===== src/rtl/registro_switches.sv =====
// Memory-mapped switch/button input port: 2-FF synchroniser, per-bit debounce,
// sticky rising-edge pending flags with clear-on-read, and an interrupt line.
module registro_switches #(
    parameter int WIDTH           = 8,
    parameter int DEBOUNCE_CYCLES = 50000,
    parameter int CNT_W           = 16
) (
    input  logic             clk,
    input  logic             rst,
    input  logic [WIDTH-1:0] sw_in,
    input  logic             bitAddress,
    input  logic             read,
    input  logic             regSel,
    output logic [WIDTH-1:0] dataRead,
    output logic             irq
);

    localparam logic [CNT_W-1:0] CNT_LAST = CNT_W'(DEBOUNCE_CYCLES - 1);

    logic [WIDTH-1:0] sync1_r;
    logic [WIDTH-1:0] sync2_r;
    logic [WIDTH-1:0] stable_r;
    logic [WIDTH-1:0] pending_r;
    logic [WIDTH-1:0] data_read_r;
    logic             irq_r;
    logic [CNT_W-1:0] cnt_r      [WIDTH];

    logic [CNT_W-1:0] cnt_next_s [WIDTH];
    logic [WIDTH-1:0] stable_next_s;
    logic [WIDTH-1:0] rise_s;
    logic [WIDTH-1:0] clr_mask_s;
    logic [WIDTH-1:0] pending_next_s;
    logic             rd_acc_s;

    // Per-bit debounce: a level is accepted only after an unbroken run of differing samples
    always_comb begin
        for (int i = 0; i < WIDTH; i++) begin
            stable_next_s[i] = stable_r[i];
            cnt_next_s[i]    = {CNT_W{1'b0}};
            if (sync2_r[i] == stable_r[i]) begin
                cnt_next_s[i] = {CNT_W{1'b0}};
            end else if (cnt_r[i] == CNT_LAST) begin
                stable_next_s[i] = sync2_r[i];
                cnt_next_s[i]    = {CNT_W{1'b0}};
            end else begin
                cnt_next_s[i] = cnt_r[i] + CNT_W'(1);
            end
        end
    end

    // Edge capture and clear-on-read; a rise coinciding with the clear survives
    always_comb begin
        rise_s   = stable_next_s & ~stable_r;
        rd_acc_s = bitAddress & read;
        if (rd_acc_s && regSel) begin
            clr_mask_s = pending_r;
        end else begin
            clr_mask_s = {WIDTH{1'b0}};
        end
        pending_next_s = (pending_r & ~clr_mask_s) | rise_s;
    end

    // State registers and registered bus read data / interrupt
    always_ff @(posedge clk) begin
        if (rst) begin
            sync1_r     <= {WIDTH{1'b0}};
            sync2_r     <= {WIDTH{1'b0}};
            stable_r    <= {WIDTH{1'b0}};
            pending_r   <= {WIDTH{1'b0}};
            data_read_r <= {WIDTH{1'b0}};
            irq_r       <= 1'b0;
            for (int i = 0; i < WIDTH; i++) begin
                cnt_r[i] <= {CNT_W{1'b0}};
            end
        end else begin
            sync1_r   <= sw_in;
            sync2_r   <= sync1_r;
            stable_r  <= stable_next_s;
            pending_r <= pending_next_s;
            irq_r     <= |pending_next_s;
            for (int i = 0; i < WIDTH; i++) begin
                cnt_r[i] <= cnt_next_s[i];
            end
            // Idle bus returns zero so it can be OR-combined with other peripherals
            if (rd_acc_s) begin
                data_read_r <= regSel ? pending_r : stable_r;
            end else begin
                data_read_r <= {WIDTH{1'b0}};
            end
        end
    end

    assign dataRead = data_read_r;
    assign irq      = irq_r;

endmodule


===== config.mk =====
export PLATFORM = ihp-sg13g2
export DESIGN_NAME = registro_switches
export DESIGN_NICKNAME = d
export VERILOG_FILES = /design/src/rtl/registro_switches.sv
export SDC_FILE = /design/constraint.sdc
export NUM_CORES = 1
export LEC_CHECK = 0
export BUFFER_PORTS_ARGS = -buffer_cell sg13g2_buf_4
export CAP_MARGIN = 0
export CORE_ASPECT_RATIO = 1.25
export CORE_MARGIN = 18
export CORE_UTILIZATION = 40
export CTS_CLUSTER_SIZE = 6
export DETAILED_ROUTE_END_ITERATION = 8
export HOLD_SLACK_MARGIN = 0.1
export PLACE_DENSITY = 0.68
export SLEW_MARGIN = 20
export SYNTH_ARGS = -nofsm -noshare
export SYNTH_HDL_FRONTEND = slang
export SYNTH_SLANG_ARGS = --single-unit

===== constraint.sdc =====
create_clock -name clk -period 3.5 [get_ports clk]
set_input_delay 0.7 -clock clk [delete_from_list [all_inputs] [get_ports clk]]
set_output_delay 0.7 -clock clk [all_outputs]
set_load 0.01 [all_outputs]

=== Word-level counts from Yosys, hierarchy flattened ===
Memories as Yosys holds them, arrays and structs flattened.
Index checks and enable logic that the tools add are counted.
Widths: inputs -> output; s select.

* Register bits: 41
* Bits in writable memories: 128
* Bits of input ports: 13
* Word-level logic and storage cells: 94
* Memories kept: 1

* Add/sub/neg operators: 8
* Equal/unequal tests: 16
* Muxes and demuxes: 45
* Bitwise logic cells: 15
* Reductions and logical operators: 3

{| class="wikitable"
|+ Memories
! name !! words !! bits a word !! read ports !! clocked after Yosys merged registers in !! write ports !! RTL line !! source
|-
| cnt_r || 8 || 16 || 8 || 0 || 8 || 26 || <nowiki>logic [CNT_W-1:0] cnt_r [WIDTH];</nowiki>
|}

{| class="wikitable"
|+ Operators with widths
! cell !! number
|-
| $mux 16 || 24
|-
| $add 16x1->16 const B || 8
|-
| $eq 16x16->1 const B || 8
|-
| $mux 1 || 19
|-
| $and 8x8->8 || 2
|-
| $mux 8 || 2
|-
| $not 8->8 || 2
|-
| $eq 1x1->1 || 8
|-
| $or 1x1->1 || 8
|-
| $or 8x8->8 || 1
|-
| $reduce_or 8->1 || 1
|-
| $reduce_or 2->1 || 1
|-
| $and 1x1->1 || 1
|-
| $logic_and 1x1->1 || 1
|-
| $not 1->1 || 1
|}

=== Logic depth before layout (Yosys ltp) ===
Gate-level depths: netlist of run 1.

* Depth in word-level cells: 7
* Gate-level depth with buffers: 9

=== Worst setup path after synthesis of run 1 ===
OpenSTA, ideal clock, no wires.

* Kind: input -> register
* Start point: input regSel
* End point: register irq_r (netlist: irq)
* Data arrival time: 1411 ps
* Setup slack: 1962 ps
* Stages on the path: 7
* Cells stage by stage: buf_1 -> nand3_1 -> buf_1 -> and2_1 -> a21o_1 -> nor4_1 -> a21oi_1

* Longest elaborated chain between the ends: 6

{| class="wikitable"
|+ RTL lines
! what !! RTL line !! source
|-
| start: declaration || 13 || <nowiki>input logic regSel,</nowiki>
|-
| $logic_and 1x1->1 || 55 || <nowiki>if (rd_acc_s && regSel) begin</nowiki>
|-
| $mux 8 || 55 ||
|-
| $not 8->8 || 60 || <nowiki>pending_next_s = (pending_r & ~clr_mask_s) | rise_s;</nowiki>
|-
| $and 8x8->8 || 60 ||
|-
| $or 8x8->8 || 60 ||
|-
| $reduce_or 8->1 || 80 || <nowiki>irq_r <= |pending_next_s;</nowiki>
|-
| end signal: assignment || 80 ||
|-
| end: declaration || 25 || <nowiki>logic irq_r;</nowiki>
|}

Every way passes these cells.
A chain may end at the register's enable or synchronous reset.

==> results of run 1 <==
-- synthesized netlist by cell type, types with 14 or more instances --
cell,n
nand2_1,74
xnor2_1,58
and2_1,29
nor2_1,132
xor2_1,65
nand2b_1,21
nor3_1,16
inv_1,18
and4_1,16
nand3_1,32
dfrbpq_1,169
buf_1,19
buf_2,14
a21oi_1,15
nand4_1,20
nor2b_1,21
-- metal layers --
layer   routed length [um]  GRT usage
Metal3                6920     0.0719
Metal5                   0          0
Metal2               10800      0.135
Metal4                 209   0.000263
-- state kept, by name, summed over array words and instances, names as in the netlist --
signal	cells
sync1_r	8
cnt_r	128
dataRead	8
sync2_r	8
stable_r	8
irq	1
pending_r	8
-- power breakdown --
part / internal [W] / switching, W / total (W)
logic: 0.0000173 / 0.0000384 / 0.0000558
registers: 0.00263 / 0.00000434 / 0.00263
clock network: 0.00136 / 0.000609 / 0.00197
total: 0.00401 / 0.000652 / 0.00466
-- final cells by class --
type / count / area [sq um] / share of cell area
clock inverters: 9 / 49.0 / 0.00287
inverters: 18 / 98.0 / 0.00574
clock buffers: 49 / 1500 / 0.0882
multi-input cells: 541 / 5460 / 0.320
flip-flops and latches: 169 / 8280 / 0.485
repair buffers: 40 / 443 / 0.0259
tie cells: 169 / 1230 / 0.0719
-- worst max-delay path: cells and delay by family, from the launching register on --
family	cells	cell delay [ns]
flip-flops	1	0.23
buffers and inverters	2	0.34
AND/OR/NAND/NOR	5	0.93
-- path summary, 6_finish.rpt --
| path | to | slack (ns) | cells after the start |
|---|---|---|---|
| setup / recovery | cnt_r[1][52]$_SDFF_PP0_ | 1.89 | 7 |
| hold / removal | sync2_r[7]$_SDFF_PP0_ | 0.26 | 1 |
| setup reg to reg | cnt_r[1][52]$_SDFF_PP0_ | 1.89 | 7 |
| hold reg to reg | sync2_r[7]$_SDFF_PP0_ | 0.26 | 1 |
-- logic make-up (layout without fill, tap and decap cells) --
group           after synthesis  in the layout
compound gates               24             24
xor+xnor                    123            123
buf+inv                      52            116
flops                       169            169
mux                           6              6
other cells                   1            169
simple gates                388            388
-- through the flow --
step / total power (W) / area [sq um] / hold WS, ns / utilization
global route: 0.00479 / 17100 / 0.269 / 0.490
detailed placement: 0.00271 / 15500 / 0.252 / 0.445
floorplan: 0.00269 / 15400 / 0.246 / -
global placement: 0.00271 / 15500 / 0.251 / 0.445
finish: 0.00466 / 17100 / 0.258 / 0.490
CTS: 0.00470 / 17100 / 0.261 / 0.490
==> flow_summary.toml, run 1 <==
[placed_design]
place_inst = 937
port-buffer-count = 21
hpwlAfterDp_mm = 13.1
pre_cts_slack_ns = 1.75
place_congestion = 0.466

[synth]
synth_comb_area_leader = "simple AND/OR/NAND/NOR gates"
synth.top_cell.area_share = 0.586
yosysUniqueCellTypes = 28
synthXorXnorAreaFrac = 0.126
ys_seq_area_frac = 0.586
synth.top_cells.by_area = "dfrbpq_1 (59%), nor2_1 (6.8%), xor2_1 (6.7%)"
ys_ff_latch = 169
dominantRegCellSynth = "dfrbpq_1"
synthMuxAreaShare = 0.00770
syn_area_sq_um = 14100
synth_compound_gate_area_share = 0.0159
netlist_instances = 763
synth-simple-area-share = 0.236
ys.warnings.count = 1
syn_avg_cell_area_sq_um = 18.5
yosysTopAreaCell = "dfrbpq_1"

[timing]
finalHoldViolCount = 0
max_freq_mhz = 621
relSlewSlack = 0.862
rsz0062_at_grt = "false"
slew_violations = 0
setup_viol = 0
min_period_ns = 1.61
drv_fanout = 1
worstMarginPinSlew_ns = 0.347
setup-tns-final_ns = 0
fin_worst_skew_ns = 0.00583
period_share = 0.460
fin_ws_ns = 1.89

[run_status]
violations = "max-fanout violations"
status = "finished, violations left"

[worst_setup_path]
cp-end-kind = "register"
worstPathRequired_ns = 3.75
crit_path_frequent_cell = "buf_1"
cp-start-kind = "register"
cp.arrival_ns = 1.86
crit_chain = "and4_1 -> and2_1 -> nand4_1 -> nand3_1 -> buf_1 -> buf_1 -> nor2_1"
cpMaxStageDelayCell = "nand4_1"
crit-reg2reg-launch = "cnt_r[1][48]$_SDFF_PP0_"
crit_type = "register to register"
slowest_delay_ns = 0.26
startpoint = "cnt_r[1][48]$_SDFF_PP0_"
critical_path_peak_fanout = 7

[global_route]
antenna_found_initial = 0
grt_pass1_vias = 5203
grt_pass1_wl_mm = 29.9
grt.total_usage = 0.0499
grt_max_degree = 17
overflow = 0

[clocking]
clkLatencyLatePin_ns = 0.37
htree_levels = 5
cts_setup_buffers = 0
postCtsHoldBufs = 0
cts_resized = 0
clkTransAtPathRegs_ns = 0.02
cts_tree = "done"
cts_sinks = 169
root_buffer = "buf_8"
cts_buffers = 49
cts.path.max_buffers = 3

[detailed_routing]
drt_iter0_drc = 177
viasPerCell = 5.00
antenna_left = 0
routed_wirelength_mm = 18.0
drc = 0
avgRoutedWirePerCell_um = 18.1
vias = 4974
dr.pass1.iters = 4

[cells_and_area]
fillers = 1943
synthToLayoutAreaGrowth_pct = 20.7
diodes = 0
mostFrequentLayoutCells = "dfrbpq_1 (169), tiehi (169), nor2_1 (132)"
layoutNonFillerInstCount = 995
drive_above_1_share = 0.0804
fin_nets = 1001

[flow_run]
max-cap-violations = 0

[floorplan]
die_y_um = 246
rows = 55
fp.dieArea_sq_um = 50200
coreArea_sq_um = 34800
tapCellCount = 0
io-pin-count = 22
initial_core_util = 0.406
die_x_um = 204

[min_path]
hold_path_class = "register to register"
min_from = "sync1_r[7]$_SDFF_PP0_"

[power]
vdd_drop_max_mv = 1.76
power_leakage_nw = 1200
p_per_area_nw_per_um2 = 273
(Power assumes the default switching activity.)
==> run 2, diff against run 1 <==
--- a/config.mk
+++ b/config.mk
@@ -13,7 +13,7 @@
 export CTS_CLUSTER_SIZE = 6
 export DETAILED_ROUTE_END_ITERATION = 8
 export HOLD_SLACK_MARGIN = 0.1
-export PLACE_DENSITY = 0.68
+export PLACE_DENSITY = 0.7
 export SLEW_MARGIN = 20
 export SYNTH_ARGS = -nofsm -noshare
 export SYNTH_HDL_FRONTEND = slang
==> constraint.sdc (replaced) <==
create_clock -name clk -period 1.32 [get_ports clk]
set_input_delay 0.264 -clock clk [delete_from_list [all_inputs] [get_ports clk]]
set_output_delay 0.264 -clock clk [all_outputs]
set_load 0.01 [all_outputs]
==> run 2 against run 1 <==
The run still ends with max-fanout violations unresolved. Largest cell class unchanged. Die area did not move. Sequential share of layout area decreased by 1.3 points. Cell count is 5.1% higher. Critical endpoint is now irq$_SDFF_PP0_.
==> flow_summary.toml, run 2 (same netlist as run 1, synthesis figures left out) <==
[run_status]
status = "finished, violations left"
violations = "max-fanout violations"

[cells_and_area]
layoutNonFillerInstCount = 1046
mostFrequentLayoutCells = "tiehi (169), dfrbpq_1 (166), nor2_1 (132)"
utilization = 0.504
final_common_cell = "tiehi"
diodes = 0
drive_above_1_share = 0.0918
largest_reg_flops = 128
fin_nets = 1052
synthToLayoutAreaGrowth_pct = 24.2
top_register = "cnt_r"

[placed_design]
place_congestion = 0.464
port-buffer-count = 21
hpwlAfterDp_mm = 12.9
place_inst = 965
pre_cts_slack_ns = 0.000120

[floorplan]
coreArea_sq_um = 34800
die_x_um = 204
io-pin-count = 22
tapCellCount = 0
fp.dieArea_sq_um = 50200
rows = 55
die_y_um = 246
initial_core_util = 0.406

[clocking]
htree_levels = 5
cts_sinks = 169
clkLatencyLatePin_ns = 0.37
cts_buffers = 49
clkTransAtPathRegs_ns = 0.03
cts.path.max_buffers = 3
root_buffer = "buf_8"
cts_tree = "done"

[detailed_routing]
antenna_left = 0
routed_wirelength_mm = 18.0
viasPerCell = 4.90
drt_iter0_drc = 191
dr.pass1.iters = 6
drc = 0
vias = 5121
avgRoutedWirePerCell_um = 17.2

[timing]
period_share = 0.942
fin_ws_ns = 0.0767
slew_violations = 0
worstMarginPinSlew_ns = 0.228
relSlewSlack = 0.909
rsz0062_at_grt = "true"
finalHoldViolCount = 0
fin_worst_skew_ns = 0.00663
max_freq_mhz = 804
setup_viol = 0
drv_fanout = 1
min_period_ns = 1.24

[global_route]
grt_max_degree = 17
grt_pass1_vias = 5275
antenna_found_initial = 0
grt.total_usage = 0.0499
grt_pass1_wl_mm = 30.2
overflow = 0

[worst_setup_path]
worstPathRequired_ns = 1.56
cp-start-kind = "input pin"
critPathBufInv = 3
critical_path_peak_fanout = 8
cp-end-kind = "register"
slowest_delay_ns = 0.36
cpMaxStageDelayCell = "dlygate4sd3_1"
cp.arrival_ns = 1.48
rrSetupSlack_ns = 0.09
crit_type = "input pin to register"
crit_chain = "dlygate4sd3_1 -> buf_4 -> nand3_1 -> buf_1 -> and2_1 -> a21o_1 -> nor4_1 -> a21oi_1"
cp_top_family = "buffers and inverters"

[power]
vdd_drop_max_mv = 26.9
p_per_area_nw_per_um2 = 704
power_leakage_nw = 1170
finalPower_w = 0.0124

[min_path]
hold_path_class = "input pin to register"

[flow_run]
max-cap-violations = 0
run 2: cell types whose count changed in the layout (fill, tap and decap cells not counted), sizes merged:
cell and change:
buf +42, dlygate4sd3 +9
run 2: cell type report:
type,count,area [sq um]
clock inverters,9,49.0
fillers,1938,17300
clock buffers,49,1500
inverters,18,98.0
multi-input cells,541,5480
repair buffers,91,913
flip-flops and latches,169,8280
tie cells,169,1230
run 2: routing by layer:
layer / GRT usage / up-vias / wire length [um] / share of wire
Metal5: 0 / - / 0 / 0
Metal3: 0.0709 / 34 / 6830 / 0.38
Metal2: 0.136 / 2084 / 11000 / 0.61
Metal1: - / 3003 / - / -
Metal4: 0 / 0 / 177 / 0.0098
run 2: worst reg2reg max path: cells and delay by family (launching register included):
family	cells	stage delay [ns]
flops	1	0.22
simple gates	5	0.76
xor+xnor	1	0.14
run 2: repair_timing:
| item | 4_1_cts | 5_1_grt |
|---|---|---|
| endpoints found under the hold margin | 9 | 0 |
| gates cloned | 0 | 0 |
| setup endpoints to repair | 10 | 41 |
| pin swaps | 0 | 10 |
| gates resized for setup | 0 | 9 |
| hold buffers | 9 | 0 |
| setup buffers | 1 | 13 |
run 2: power by group:
part / switching, W / internal, W
Sequential: 0.0000102 / 0.00697
Clock: 0.00160 / 0.00361
Combinational: 0.000108 / 0.0000648
run 2: metrics by stage:
stage	hold slack [ns]	area, sq um	setup TNS [ns]
detailed placement	0.249	15700	0
floorplan	0.246	15400	0
finish	0.178	17600	0
global route	0.174	17600	-0.0271
CTS	0.162	17400	0
global placement	0.250	15700	0
run 2: path summary, 6_finish.rpt:
path                                         startpoint                      end  cells after the start
worst max-delay path                             regSel           irq$_SDFF_PP0_                      8
worst max register to register  cnt_r[1][52]$_SDFF_PP0_  cnt_r[1][63]$_SDFF_PP0_                      6
worst min register to register    sync1_r[3]$_SDFF_PP0_    sync2_r[3]$_SDFF_PP0_                      1
worst min-delay path                                rst   stable_r[7]$_SDFF_PP0_                      3
==> run 3, diff against run 2 <==
--- a/config.mk
+++ b/config.mk
@@ -7,7 +7,7 @@
 export LEC_CHECK = 0
 export BUFFER_PORTS_ARGS = -buffer_cell sg13g2_buf_4
 export CAP_MARGIN = 0
-export CORE_ASPECT_RATIO = 1.25
+export CORE_ASPECT_RATIO = 0.5
 export CORE_MARGIN = 18
 export CORE_UTILIZATION = 40
 export CTS_CLUSTER_SIZE = 6
==> run 3 against run 2 <==
The flow still finishes with violations (max-fanout violations). Clock skew increased by 0.00093 ns. Setup slack worse by 0.0016 ns. Core utilization grew 1.1 points. Via count increased by 3.2%. Clock-buffer cell count unchanged. Sequential share of layout area is 0.11 points lower. Flip-flop and latch count unchanged.
==> flow_summary.toml, run 3 (same netlist as run 1, synthesis figures left out) <==
[power]
power_frac_seq = 0.562
power_leakage_nw = 1130
vdd_drop_max_mv = 10.3
power_frac_clock = 0.423
sw_frac_of_total = 0.142
p_per_area_nw_per_um2 = 706
power_switching_w = 0.00176
power_frac_comb = 0.014
internal-power_w = 0.0106

[floorplan]
coreArea_sq_um = 34100
die_y_um = 169
initial_core_util = 0.414
tapCellCount = 0
die_x_um = 302
io-pin-count = 22
rows = 34
fp.dieArea_sq_um = 51000

[cells_and_area]
top_register = "cnt_r"
mostFrequentLayoutCells = "dfrbpq_1 (169), tiehi (169), nor2_1 (132)"
drive_above_1_share = 0.0849
diodes = 0
fin_nets = 1054
synthToLayoutAreaGrowth_pct = 24.4
layoutNonFillerInstCount = 1048
largest_reg_flops = 128

[global_route]
grt_pass1_wl_mm = 32.0
grt_max_degree = 17
antenna_found_initial = 0
grt_pass1_vias = 5555
grt.total_usage = 0.0510
overflow = 0

[clocking]
cts_tree = "done"
cts.path.max_buffers = 3
cts_sinks = 169
clkTransAtPathRegs_ns = 0.03
clkLatencyLatePin_ns = 0.37
htree_levels = 5
root_buffer = "buf_8"
cts_buffers = 49

[worst_setup_path]
ff2ff_path_depth = 6
cpMaxStageDelayCell = "and4_2"
rr_endpoint = "cnt_r[1][63]$_SDFF_PP0_"
slowest_delay_ns = 0.23
worstPathRequired_ns = 1.57
cp-start-kind = "register"
cp-end-kind = "register"
cp_top_family = "simple AND/OR/NAND/NOR gates"
rrSetupSlack_ns = 0.08
crit-reg2reg-launch = "cnt_r[1][49]$_SDFF_PP0_"
crit_path_frequent_cell = "and4_1"
critPathBufInv = 0
critical_path_peak_fanout = 5
cp.arrival_ns = 1.49
crit_type = "register to register"
crit_chain = "and4_1 -> and4_1 -> and4_2 -> nand4_1 -> xor2_1 -> nor2_2"

[detailed_routing]
drt_iter0_drc = 195
antenna_left = 0
dr.pass1.iters = 4
routed_wirelength_mm = 18.4
viasPerCell = 5.04
drc = 0
avgRoutedWirePerCell_um = 17.6
vias = 5286

[run_status]
violations = "max-fanout violations"
status = "finished, violations left"

[placed_design]
port-buffer-count = 21
hpwlAfterDp_mm = 13.3
place_congestion = 0.436
place_inst = 965
pre_cts_slack_ns = 0.0605

[timing]
period_share = 0.943
max_freq_mhz = 803
setup_viol = 0
rsz0062_at_grt = "true"
fin_ws_ns = 0.0751
fin_worst_skew_ns = 0.00756
slew_violations = 0
setup-tns-final_ns = 0
drv_fanout = 1
relSlewSlack = 0.874
worstMarginPinSlew_ns = 0.317
finalHoldViolCount = 0
min_period_ns = 1.24

[flow_run]
max-cap-violations = 0

[min_path]
min_from = "bitAddress"
whs_endpoint = "dataRead[1]$_SDFF_PP0_"
whs_path_depth = 3
hold_path_class = "input pin to register"
## run 3: timing repair
item / 4_1_cts / 5_1_grt
hold buffers: 10 / 0
setup endpoints to repair: 0 / 40
setup buffers: 0 / 15
hold endpoints to repair: 8 / 0
gates resized for setup: 0 / 4
## run 3: power by group through the flow
stage / logic [W] / registers (W) / clock network [W]
3_3_place_gp: 0.000152 / 0.00703 / 0
2_1_floorplan: 0.000106 / 0.00703 / 0
5_1_grt: 0.000205 / 0.00697 / 0.00560
3_5_place_dp: 0.000153 / 0.00704 / 0
6_report: 0.000179 / 0.00698 / 0.00525
4_1_cts: 0.000172 / 0.00697 / 0.00535
## run 3: cell type report
| cell class | instances | area [sq um] |
|---|---|---|
| clock buffers | 49 | 1500 |
| clock inverters | 9 | 49.0 |
| fillers | 1870 | 16500 |
| inverters | 18 | 98.0 |
| multi-input cells | 541 | 5470 |
| flip-flops and latches | 169 | 8280 |
| tie cells | 169 | 1230 |
| repair buffers | 93 | 956 |
## run 3: worst register-to-register path, stage by stage (launching register included)
cell	delay [ns]
dfrbpq_1	0.20
and4_1	0.18
and4_1	0.17
and4_2	0.23
nand4_1	0.15
xor2_1	0.13
nor2_2	0.05
## run 3: worst max-delay path by stage
stage / to / start / slack, ns / cells after the start
final: cnt_r[1][63]$_SDFF_PP0_ / cnt_r[1][49]$_SDFF_PP0_ / 0.08 / 6
after global routing: cnt_r[1][15]$_SDFF_PP0_ / cnt_r[1][1]$_SDFF_PP0_ / -0.02 / 6
after CTS: cnt_r[0][47]$_SDFF_PP0_ / cnt_r[0][32]$_SDFF_PP0_ / 0.06 / 5
after detailed placement: cnt_r[1][28]$_SDFF_PP0_ / cnt_r[1][16]$_SDFF_PP0_ / 0.06 / 6
after global placement: cnt_r[1][9]$_SDFF_PP0_ / cnt_r[1][6]$_SDFF_PP0_ / 0.09 / 6
after floorplan: cnt_r[1][63]$_SDFF_PP0_ / cnt_r[1][49]$_SDFF_PP0_ / 0.001 / 9
## run 3: stage by stage
stage / utilization / cell area [sq um] / power [W] / hold slack, ns
after floorplan: - / 15400 / 0.00714 / 0.246
after global placement: 0.462 / 15700 / 0.00719 / 0.248
after detailed placement: 0.462 / 15700 / 0.00719 / 0.251
after CTS: 0.512 / 17500 / 0.0125 / 0.103
after global routing: 0.515 / 17600 / 0.0128 / 0.113
final: 0.515 / 17600 / 0.0124 / 0.117
## run 3: per-layer routing
metal,wire [um],global-route usage,vias up,part of all wire
Metal4,166,0,0,0.0090
Metal1,-,-,3010,-
Metal5,0,0,-,0
Metal2,11300,0.137,2222,0.61
Metal3,6990,0.0737,54,0.38
